### src/rtl/tpiu_trace_tx_pkg.sv
// Shared definitions for the TPIU trace transmitter: FSM states, sync and
// pad byte values, frame geometry and the data-byte encoding rule.
package tpiu_trace_tx_pkg;

  typedef enum logic [1:0] {
    ST_SYNC  = 2'd0,
    ST_FRAME = 2'd1,
    ST_PAD   = 2'd2
  } tpiu_state_e;

  // Full sync packet is FF FF FF 7F.
  localparam logic [7:0] SYNC_BYTE      = 8'hFF;
  localparam logic [7:0] SYNC_LAST_BYTE = 8'h7F;
  localparam logic [3:0] SYNC_LAST_IDX  = 4'd3;

  // Pad bytes: null ID change on even slots, zero on odd slots.
  localparam logic [7:0] PAD_EVEN = 8'h01;
  localparam logic [7:0] PAD_ODD  = 8'h00;

  // Frame geometry: byte 0 is the ID change, 1..14 data, 15 the aux byte.
  localparam int         FRAME_LEN     = 16;
  localparam logic [3:0] AUX_IDX       = 4'(FRAME_LEN - 1);
  localparam logic [3:0] LAST_DATA_IDX = AUX_IDX - 4'd1;

  // Odd slots carry the byte verbatim; even slots drop bit 0, which
  // travels in the aux byte instead.
  function automatic logic [7:0] encode_data(input logic [3:0] slot,
                                             input logic [7:0] d);
    return slot[0] ? d : {d[7:1], 1'b0};
  endfunction

endpackage

### src/rtl/tpiu_nibble_ser.sv
// Byte-to-nibble serializer: a loaded byte goes out low nibble first,
// high nibble on the following cycle. last_nibble marks the high nibble.
module tpiu_nibble_ser (
  input  logic       trace_clk,
  input  logic       reset,
  input  logic       load,
  input  logic [7:0] byte_in,
  output logic [3:0] nibble,
  output logic       last_nibble
);

  logic [3:0] nibble_q;
  logic [3:0] high_q;
  logic       last_q;

  // Reset shows the first nibble of an FF sync byte with F still pending.
  always_ff @(posedge trace_clk or posedge reset) begin
    if (reset) begin
      nibble_q <= 4'hF;
      high_q   <= 4'hF;
      last_q   <= 1'b0;
    end else if (load) begin
      nibble_q <= byte_in[3:0];
      high_q   <= byte_in[7:4];
      last_q   <= 1'b0;
    end else begin
      nibble_q <= high_q;
      last_q   <= 1'b1;
    end
  end

  assign nibble      = nibble_q;
  assign last_nibble = last_q;

endmodule

### src/rtl/tpiu_trace_tx.sv
// TPIU formatter transmitter: packs a byte stream into 16-byte frames with
// periodic full-sync packets and drives them one nibble per clock.
// Handshake: a byte moves when I_valid & O_ready at a rising edge; O_ready is
// a pure function of the current state and never looks at I_valid, while
// I_valid may be raised or dropped freely (a drop at a data slot pads out the
// rest of the frame).
module tpiu_trace_tx
  import tpiu_trace_tx_pkg::*;
#(
  parameter int pSYNC_FRAMES = 8
) (
  input  logic        trace_clk,
  input  logic        reset,
  input  logic [6:0]  I_id,
  input  logic [7:0]  I_data,
  input  logic        I_valid,
  output logic        O_ready,
  output logic [3:0]  O_tracedata,
  output logic        O_sync_active,
  output logic        O_frame_active,
  output logic [15:0] O_frame_count
);

  // State, byte index and flags describe the nibble currently on O_tracedata.
  tpiu_state_e state_q, state_d;
  logic [3:0]  byte_idx_q, byte_idx_d, next_idx;
  logic [7:0]  aux_q, aux_d;
  logic [7:0]  interval_q, interval_d;
  logic [15:0] count_q, count_d;
  logic        sync_active_q, frame_active_q;
  logic        load, last_nibble, start_frame, start_sync;
  logic [7:0]  load_byte;

  // Next data slot may be taken only from an unpadded frame, on the high
  // nibble of the slot before it.
  assign O_ready = (state_q == ST_FRAME) && last_nibble && (byte_idx_q < LAST_DATA_IDX);

  // Next-state and next-byte selection; every decision sits on a high nibble.
  always_comb begin
    state_d     = state_q;
    byte_idx_d  = byte_idx_q;
    aux_d       = aux_q;
    interval_d  = interval_q;
    count_d     = count_q;
    load        = 1'b0;
    load_byte   = SYNC_BYTE;
    start_frame = 1'b0;
    start_sync  = 1'b0;
    next_idx    = byte_idx_q + 4'd1;
    if (last_nibble) begin
      load = 1'b1;
      case (state_q)
        ST_SYNC: begin
          if (byte_idx_q == SYNC_LAST_IDX) begin
            if (I_valid) start_frame = 1'b1;
            else         start_sync  = 1'b1;
          end else begin
            byte_idx_d = next_idx;
            load_byte  = (next_idx == SYNC_LAST_IDX) ? SYNC_LAST_BYTE : SYNC_BYTE;
          end
        end
        ST_FRAME, ST_PAD: begin
          if (byte_idx_q == AUX_IDX) begin
            count_d = count_q + 16'd1;
            if (interval_q >= 8'(pSYNC_FRAMES - 1)) begin
              start_sync = 1'b1;
            end else if (I_valid) begin
              start_frame = 1'b1;
              interval_d  = interval_q + 8'd1;
            end else begin
              start_sync = 1'b1;
            end
          end else if (byte_idx_q == LAST_DATA_IDX) begin
            byte_idx_d = AUX_IDX;
            load_byte  = aux_q;
          end else begin
            byte_idx_d = next_idx;
            if (O_ready && I_valid) begin
              load_byte = encode_data(next_idx, I_data);
              if (!next_idx[0]) aux_d[next_idx[3:1]] = I_data[0];
            end else begin
              state_d   = ST_PAD;
              load_byte = next_idx[0] ? PAD_ODD : PAD_EVEN;
            end
          end
        end
        default: start_sync = 1'b1;
      endcase
      // Byte 0 carries I_id as sampled here; the serializer holds it from
      // then on, so later I_id changes cannot reach this frame.
      if (start_frame) begin
        state_d    = ST_FRAME;
        byte_idx_d = 4'd0;
        aux_d      = 8'h00;
        load_byte  = {I_id, 1'b1};
      end
      // Any sync restarts the count of frames toward the forced sync.
      if (start_sync) begin
        state_d    = ST_SYNC;
        byte_idx_d = 4'd0;
        interval_d = 8'd0;
        load_byte  = SYNC_BYTE;
      end
    end
  end

  // State registers; activity flags move in step with the serializer output.
  always_ff @(posedge trace_clk or posedge reset) begin
    if (reset) begin
      state_q        <= ST_SYNC;
      byte_idx_q     <= 4'd0;
      aux_q          <= 8'h00;
      interval_q     <= 8'd0;
      count_q        <= 16'd0;
      sync_active_q  <= 1'b1;
      frame_active_q <= 1'b0;
    end else begin
      state_q        <= state_d;
      byte_idx_q     <= byte_idx_d;
      aux_q          <= aux_d;
      interval_q     <= interval_d;
      count_q        <= count_d;
      sync_active_q  <= (state_d == ST_SYNC);
      frame_active_q <= (state_d != ST_SYNC);
    end
  end

  tpiu_nibble_ser u_ser (
    .trace_clk   (trace_clk),
    .reset       (reset),
    .load        (load),
    .byte_in     (load_byte),
    .nibble      (O_tracedata),
    .last_nibble (last_nibble)
  );

  assign O_sync_active  = sync_active_q;
  assign O_frame_active = frame_active_q;
  assign O_frame_count  = count_q;

endmodule

### config.mk
export PLATFORM = ihp-sg13g2
export DESIGN_NAME = tpiu_trace_tx
export DESIGN_NICKNAME = d
export VERILOG_FILES = /design/src/rtl/tpiu_trace_tx_pkg.sv /design/src/rtl/tpiu_nibble_ser.sv /design/src/rtl/tpiu_trace_tx.sv
export SDC_FILE = /design/constraint.sdc
export NUM_CORES = 1
export LEC_CHECK = 0
export BUFFER_PORTS_ARGS = -buffer_cell sg13g2_buf_2
export CAP_MARGIN = 20
export CORE_MARGIN = 24
export CORE_UTILIZATION = 40
export CTS_BUF_LIST = sg13g2_buf_8
export CTS_CLUSTER_DIAMETER = 120
export DETAILED_ROUTE_END_ITERATION = 6
export GPL_TIMING_DRIVEN = 0
export HOLD_SLACK_MARGIN = 0.02
export PLACE_DENSITY = 0.59
export SYNTH_ARGS = -nofsm -noshare
export SYNTH_HDL_FRONTEND = slang
export SYNTH_SLANG_ARGS = --single-unit
### constraint.sdc
create_clock -name trace_clk -period 1.8 [get_ports trace_clk]
set_clock_uncertainty 0.2 [all_clocks]
set_input_delay 0.36 -clock trace_clk [delete_from_list [all_inputs] [get_ports trace_clk]]
set_output_delay 0.36 -clock trace_clk [all_outputs]
set_load 0.01 [all_outputs]
==> flow_summary.toml, run 1 <==
[yosys]
ys_ff_latch = 49
syn-num-nets = 289
syn_area_sq_um = 4525
synth_top_area_cell = "dfrbpq_1"
yosysSeqAreaShare_pct = 53.05
syn_inst = 271
ys.flop_type = "dfrbpq_1"
synth.most_common_cell = "dfrbpq_1"
synth_top_area_share_pct = 53.05
synth_common_cells = "dfrbpq_1, o21ai_1, nor2_1"
ys_types = 26
avgSynthCellArea_sq_um = 16.70
synth_warnings = 1
ys_top_cells_by_area = "dfrbpq_1, o21ai_1, xnor2_1, nor2_1, nand2_1"

[die]
tap-cell-count = 0
die_w_um = 154.4
rows = 27
start_util_pct = 41.80
die_h_um = 154.4
coreArea_sq_um = 10830
pin_count = 41
dieArea_sq_um = 23830

[routing]
drc_errors = 0
first_iter_violations = 115
detail_route.first_pass.iterations = 4
viasPerCell = 5.986
route.metal3.wl_um = 4074
vias = 2137
postRouteAntennaNets = 0
wl_metal4_um = 244
wl_um = 8879
metal2_length_um = 4561
wire_per_inst_um = 24.87

[sta]
final-setup-viol-count = 0
fin_crit_ns = 1.698
tightest_slew_ns = 0.3777
layout_setup_ws_ns = 0.1018
final_hold_viol_count = 0
slew_violations = 0
drv_fanout = 0
relSlewSlack_pct = 84.94
fin_crit_sh_pct = 94.34
timing.fmax_mhz = 588.9

[pwr]
powerDensity_nw_per_um2 = 634.2
leakagePower_nw = 363.7
ir_worst_vdd_mv = 7.608

[clocking]
root_buffer = "buf_8"
htreeDepth = 3
cts_tree = "built"
cts_num_sinks = 49
cts_buffers = 9
clock_latency_ns = 0.18
clock_path_buffers = 2
clkTransAtPathRegs_ns = 0.03

[final_layout]
utilization_pct = 50.13
n_fill_cell = 645
syn_to_final_growth_pct = 19.93
stdcell_count = 357
diodes = 0
layout-drive-gt1-share_pct = 18.77
nNetsFinal = 370

[critical_path]
endpoint = "O_frame_count[15]"
r2r_slack_ns = 0.10
crit_path_start_kind = "register"
worstPathArrival_ns = 1.56
path_max_fanout = 8
cp-end-kind = "register"
reg2regPathDepth = 10
crit_start = "byte_idx_q[1]"
timing.rr.start = "byte_idx_q[1]"
crit_required_ns = 1.66
reg2reg_to = "O_frame_count[15]"
crit_type = "reg2reg"

[global_routing]
antenna_found_initial = 0
grt_util_metal2_pct = 12.64
gr-usage-metal3_pct = 8.527
grt_max_degree = 9
grt_pass1_vias = 2136
globalRouteTotalUtil_pct = 5.201
grt_use_metal4_pct = 0.09546
grt_pass1_wl_um = 13810
grt-ovfl-total = 0
top_usage_layer = "Metal2"

[placed_design]
place_inst = 328
numPortBuffers = 40
routabilityCongestion = 0.5174
dpl.hpwl_um = 6648
dpl_worst_slack_ns = -0.2728

[status]
status = "complete, no violations"

[hold_path]
hold_path.class = "reg2reg"

[run]
max_cap_violations = 0
-- stage by stage --
step	instance area [sq um]	setup TNS [ns]	hold slack, ns	power [mW]
after floorplan	4525	0	0.05453	2.456
after global placement	4888	-12.01	0.07044	2.666
after detailed placement	5011	-3.178	0.07158	2.703
after CTS	5345	0	0.08001	3.419
after global routing	5427	-0.004476	0.1005	3.634
final	5427	0	0.07806	3.441
-- metal layers --
layer	up-vias	share of wire, %
Metal4	0	2.7
Metal1	1127	-
Metal3	39	46
Metal2	971	51
Metal5	-	0
-- state kept, by name, summed over array words and instances (netlist names) --
| register | count |
|---|---|
| interval_q | 8 |
| O_sync_active | 1 |
| state_q | 2 |
| aux_q | 8 |
| u_ser.high_q | 4 |
| byte_idx_q | 4 |
| O_frame_active | 1 |
| O_frame_count | 16 |
| u_ser.nibble | 4 |
| u_ser.last_nibble | 1 |
-- area by class of cell --
cell class | count | area [sq um] | share of cell area, %
buffer | 12 | 156.0 | 2.875
clock buffer | 9 | 212.3 | 3.912
clock inverter | 7 | 38.10 | 0.7021
inverter | 23 | 125.2 | 2.307
multi-input combinational | 186 | 1865 | 34.37
sequential | 49 | 2400 | 44.23
timing repair buffer | 71 | 629.6 | 11.60
-- worst min path at each step --
| stage | from | to | cells after the start |
|---|---|---|---|
| 2_1_floorplan | aux_q[0] | aux_q[0] | 1 |
| 3_3_place_gp | O_frame_count[15] | O_frame_count[15] | 1 |
| 3_5_place_dp | O_frame_count[15] | O_frame_count[15] | 1 |
| 4_1_cts | O_frame_count[15] | O_frame_count[15] | 1 |
| 5_1_grt | aux_q[2] | aux_q[2] | 2 |
| 6_report | aux_q[0] | aux_q[0] | 1 |
-- placed cells by master (no fill, tap or decap), types with 9 or more instances in the layout --
master and count:
dfrbpq_1 49, buf_2 44, buf_1 31, inv_1 30
o21ai_1 30, nor2_1 25, nand2_1 20, xnor2_1 18
buf_8 14, nand3_1 13, a21oi_1 13, nor3_1 11
and2_1 9
-- power breakdown --
part / total [mW] / switching, mW / internal [mW]
Combinational: 0.943 / 0.517 / 0.426
Sequential: 1.83 / 0.0691 / 1.76
Clock: 0.672 / 0.292 / 0.380
Total: 3.44 / 0.878 / 2.56
-- repair_timing --
item | CTS | global route
setup buffers | 6 | 8
pin swaps | 2 | 7
endpoints found under the setup margin | 22 | 27
hold buffers | 0 | 0
gates resized for setup | 11 | 6
-- critical path: stages, from the launching register on --
cell      delay [ns]
dfrbpq_1        0.19
buf_8           0.08
buf_2           0.11
and4_2          0.23
nand4_1         0.11
buf_2           0.12
nor4_2          0.11
and2_1          0.14
buf_8           0.08
nand4_1         0.12
xnor2_1         0.11
-- logic make-up after synthesis --
kind of cell,after synthesis,share of synthesized area [%]
AO/OA/AOI/OAI,54,11.91
buffers and inverters,36,6.295
XOR/XNOR,23,7.378
AND/OR/NAND/NOR,108,20.97
flip-flops,49,53.05
multiplexers,1,0.4010
No activity file was read; power rests on OpenSTA's default activity.
==> inputs of run 2 (changes only) <==
Settings changed: CTS_BUF_LIST sg13g2_buf_8 to unset, REMOVE_ABC_BUFFERS set to 1.
==> flow_summary.toml, run 2 (synthesis results as in run 1) <==
[final_layout]
largest_reg_flops = 16
diodes = 0
utilization_pct = 48.03
layout_commonest_cell = "dfrbpq_1"
layout-drive-gt1-share_pct = 17.43
syn_to_final_growth_pct = 14.92
nNetsFinal = 363
n_fill_cell = 656
final_cell_mix = "dfrbpq_1, buf_2, buf_1, inv_1, o21ai_1"

[die]
tap-cell-count = 0
rows = 27
start_util_pct = 41.80
coreArea_sq_um = 10830
die_h_um = 154.4
dieArea_sq_um = 23830
pin_count = 41
die_w_um = 154.4

[sta]
relSlewSlack_pct = 84.81
tightest_slew_ns = 0.3809
layout_setup_ws_ns = 0.09192
fin_crit_ns = 1.708
fin_crit_sh_pct = 94.89
holdWs_ns = 0.08077
drv_fanout = 0
final-setup-viol-count = 0
timing.fmax_mhz = 585.5
final_hold_viol_count = 0
slew_violations = 0

[placed_design]
numPortBuffers = 40
routabilityCongestion = 0.4836
dpl.hpwl_um = 6382
dpl_worst_slack_ns = -0.1847

[routing]
wl_um = 8456
vias = 2113
wire_per_inst_um = 24.16
metal2_length_um = 4654
postRouteAntennaNets = 0
drc_errors = 0
wl_metal4_um = 261
first_iter_violations = 129
detail_route.first_pass.iterations = 4
viasPerCell = 6.037
route.metal3.wl_um = 3541

[global_routing]
grt_use_metal4_pct = 0
gr-usage-metal3_pct = 7.248
grt-ovfl-total = 0
grt_pass1_wl_um = 13340
top_usage_layer = "Metal2"
grt_pass1_vias = 2142
antenna_found_initial = 0
grt_max_degree = 9
grt_util_metal2_pct = 13.25
globalRouteTotalUtil_pct = 4.950

[clocking]
cts_tree = "built"
root_buffer = "buf_4"
clock_path_buffers = 2
cts_buffers = 9
clock_latency_ns = 0.24
cts_num_sinks = 49
hold_buffers = 0
htreeDepth = 3
clkTransAtPathRegs_ns = 0.05

[critical_path]
cp-end-kind = "register"
crit_slowest_cell = "dfrbpq_1"
crit_path_start_kind = "register"
critPathTopFamily = "simple AND/OR/NAND/NOR gates"
worstPathArrival_ns = 1.63
crit_type = "reg2reg"
crit_chain = "buf_4, and4_2, nand4_1, buf_2, nor4_2, and2_2, nand4_1, xnor2_1"
crit_required_ns = 1.72
path_max_fanout = 8
cpMostUsedCell = "nand4_1"
critPathMaxStageDelay_ns = 0.22
path_buf_inv = 2

[pwr]
leakagePower_nw = 371.7
ir_worst_vdd_mv = 4.882
powerDensity_nw_per_um2 = 595.3

[hold_path]
hold_path.class = "reg2reg"

[run]
max_cap_violations = 0

[status]
status = "complete, no violations"
-- run 2: metal layers --
| metal | part of all wire, % | up-vias |
|---|---|---|
| Metal2 | 55 | 955 |
| Metal4 | 3.1 | 0 |
| Metal5 | 0 | - |
| Metal1 | - | 1112 |
| Metal3 | 42 | 46 |
-- run 2: path summary, 6_finish.rpt --
| path | slack (ns) | to | start | depth (start not counted) |
|---|---|---|---|---|
| worst max-delay path | 0.09 | O_frame_count[15] | byte_idx_q[1] | 8 |
| worst min-delay path | 0.08 | O_frame_count[15] | O_frame_count[15] | 1 |
| worst max register to register | 0.09 | O_frame_count[15] | byte_idx_q[1] | 8 |
| worst min register to register | 0.08 | O_frame_count[15] | O_frame_count[15] | 1 |
| max in group asynchronous | 0.77 | aux_q[6] | reset | 4 |
| min in group asynchronous | 0.30 | byte_idx_q[3] | reset | 3 |
-- run 2: cell type report --
cell class / count / area (sq um) / share of cell area [%]
Inverter: 23 / 125.2 / 2.408
Clock buffer: 9 / 130.6 / 2.512
Timing Repair Buffer: 76 / 644.1 / 12.39
Multi-Input combinational cell: 186 / 1858 / 35.73
Sequential cell: 49 / 2404 / 46.23
Clock inverter: 7 / 38.10 / 0.7327
-- run 2: what timing repair did --
action                                  in CTS  in global routing
pin swaps                                    3                  4
endpoints found under the setup margin      19                 22
endpoints found under the hold margin        0                  0
setup buffers                                4                 10
gates resized for setup                      5                  4
-- run 2: per-stage QoR --
stage	cell area [sq um]	instances	power [mW]	TNS [ns]
6_report	5200	350	3.096	0
5_1_grt	5200	350	3.281	-0.009032
4_1_cts	5098	340	3.075	0
3_5_place_dp	4888	320	2.620	-1.378
3_3_place_gp	4728	298	2.585	-15.84
2_1_floorplan	4365	258	2.375	0
-- run 2: report_power, final --
| part | internal, mW | switching [mW] |
|---|---|---|
| logic | 0.338 | 0.485 |
| registers | 1.75 | 0.0767 |
| clock network | 0.196 | 0.246 |
| total | 2.29 | 0.808 |
==> inputs of run 3 (changes only) <==
Settings changed: ABC_AREA set to 1.
==> flow_summary.toml, run 3 <==
[critical_path]
cp-end-kind = "register"
crit_type = "reg2reg"
worstPathArrival_ns = 1.58
endpoint = "aux_q[2]"
reg2regPathDepth = 10
crit_chain = "buf_2, inv_2, buf_1, nor4_2, buf_2, nor2_2, nor2_2, o21ai_1, nand2_1, nand2_1"
crit_slowest_cell = "dfrbpq_1"
crit_start = "u_ser.last_nibble"
path_max_fanout = 8
timing.rr.start = "u_ser.last_nibble"
reg2reg_to = "aux_q[2]"
crit_required_ns = 1.73
critPathMaxStageDelay_ns = 0.19
crit_path_start_kind = "register"
r2r_slack_ns = 0.14

[die]
pin_count = 41
die_h_um = 153.5
die_w_um = 153.5
start_util_pct = 41.47
coreArea_sq_um = 10730
dieArea_sq_um = 23550
tap-cell-count = 0
rows = 27

[final_layout]
nNetsFinal = 378
layout-drive-gt1-share_pct = 18.63
diodes = 0
final_cell_mix = "inv_1, dfrbpq_1, nand2_1, buf_2, nor2_1"
layout_commonest_cell = "inv_1"
utilization_pct = 47.62
largest_reg_flops = 16
stdcell_count = 365
syn_to_final_growth_pct = 14.85

[sta]
holdWs_ns = 0.07930
rsz0062_at_grt = "no"
drv_fanout = 0
slew_violations = 0
tightest_slew_ns = 0.3198
fin_crit_ns = 1.656
timing.fmax_mhz = 603.7
final_hold_viol_count = 0
tns_ns = 0
layout_setup_ws_ns = 0.1435
fin_crit_sh_pct = 92.03
final-setup-viol-count = 0
relSlewSlack_pct = 87.24

[routing]
metal2_length_um = 4259
first_iter_violations = 107
viasPerCell = 5.584
detail_route.first_pass.iterations = 4
route.metal3.wl_um = 3655
wl_um = 8079
vias = 2038
wl_metal4_um = 165
postRouteAntennaNets = 0
drc_errors = 0
wire_per_inst_um = 22.13

[pwr]
p_sw_share_pct = 27.20
p_int_mw = 2.282
clockPowerShare_pct = 14.2
switching_power_uw = 852.5
ir_worst_vdd_mv = 5.989
pwr-share-comb_pct = 25.8
leakagePower_nw = 373.5
seqPwrFrac_pct = 60.1
powerDensity_nw_per_um2 = 613.5

[yosys]
synth_top_area_cell = "dfrbpq_1"
syn_area_sq_um = 4449
syn_inst = 294
yosysSeqAreaShare_pct = 53.96
synth_top_area_share_pct = 53.96
ys_top_cells_by_area = "dfrbpq_1, nand2_1, inv_1, nor2_1, o21ai_1"
synth_warnings = 1
ys_ff_latch = 49
synth.most_common_cell = "inv_1"
avgSynthCellArea_sq_um = 15.13
ys.flop_type = "dfrbpq_1"
synth_common_cells = "inv_1, dfrbpq_1, nand2_1"
ys_types = 26

[run]
max_cap_violations = 0

[global_routing]
grt_pass1_vias = 2035
grt-ovfl-total = 0
grt_pass1_wl_um = 12560
antenna_found_initial = 0
grt_max_degree = 9
globalRouteTotalUtil_pct = 4.801

[placed_design]
routabilityCongestion = 0.5025
place_inst = 347
numPortBuffers = 40
dpl_worst_slack_ns = -0.1176
dpl.hpwl_um = 6367

[clocking]
htreeDepth = 3
hold_buffers = 0
clock_latency_ns = 0.24
cts_buffers = 9
clkTransAtPathRegs_ns = 0.05
clock_path_buffers = 2
root_buffer = "buf_4"
cts_tree = "built"
cts_num_sinks = 49

[hold_path]
hold_path.class = "reg2reg"

[status]
status = "complete, no violations"
## run 3: worst max-delay path, delay by kind of cell, from the launching register on
| family | cells | cell delay (ns) |
|---|---|---|
| compound gates | 1 | 0.09 |
| flops | 1 | 0.19 |
| simple gates | 5 | 0.52 |
| buf+inv | 4 | 0.54 |
## run 3: power groups by stage
stage               registers [mW]  logic, mW  clock network (mW)
finish                        1.88      0.807               0.444
CTS                           1.88      0.801               0.457
detailed placement            1.90      0.793                   0
floorplan                     1.89      0.555                   0
global route                  1.90      0.921               0.505
global placement              1.90      0.779                   0
## run 3: what timing repair did
action | 4_1_cts | 5_1_grt
endpoints found under the setup margin | 11 | 13
setup buffers | 1 | 2
resized for setup | 1 | 2
pin swaps | 1 | 2
## run 3: kinds of logic (layout without fill, tap and decap cells)
family / Yosys count / in the layout / synth area share, %
simple gates: 129 / 129 / 25.12
buf+inv: 60 / 131 / 7.545
flops: 49 / 49 / 53.96
compound gates: 46 / 46 / 10.11
xor+xnor: 10 / 10 / 3.263
## run 3: layout make-up
class	count	area, sq um
multi-input combinational	185	1713
timing repair buffer	58	513.5
clock buffer	9	130.6
fill	637	5619
clock inverter	7	38.10
sequential	49	2402
inverter	57	312.1
## run 3: stage by stage
| stage | instance area (sq um) | power [mW] |
|---|---|---|
| after global placement | 4788 | 2.682 |
| after global routing | 5109 | 3.328 |
| after CTS | 5082 | 3.139 |
| after detailed placement | 4904 | 2.697 |
| final | 5109 | 3.135 |
| after floorplan | 4425 | 2.445 |
## run 3: how the worst min path moves through the flow
stage | from | to | slack (ns) | depth (start not counted)
final | interval_q[4] | interval_q[4] | 0.08 | 1
after global placement | aux_q[0] | aux_q[0] | 0.06 | 2
after detailed placement | aux_q[0] | aux_q[0] | 0.06 | 2
after floorplan | aux_q[0] | aux_q[0] | 0.05 | 2
after global routing | interval_q[4] | interval_q[4] | 0.09 | 1
after CTS | aux_q[0] | aux_q[0] | 0.08 | 2
## run 3: routing by layer
layer | part of all wire, % | vias to the layer above | track usage (%)
Metal5 | 0 | - | 0
Metal4 | 2.0 | 0 | 0.1153
Metal3 | 45 | 18 | 7.764
Metal2 | 53 | 903 | 11.78
Metal1 | - | 1117 | -
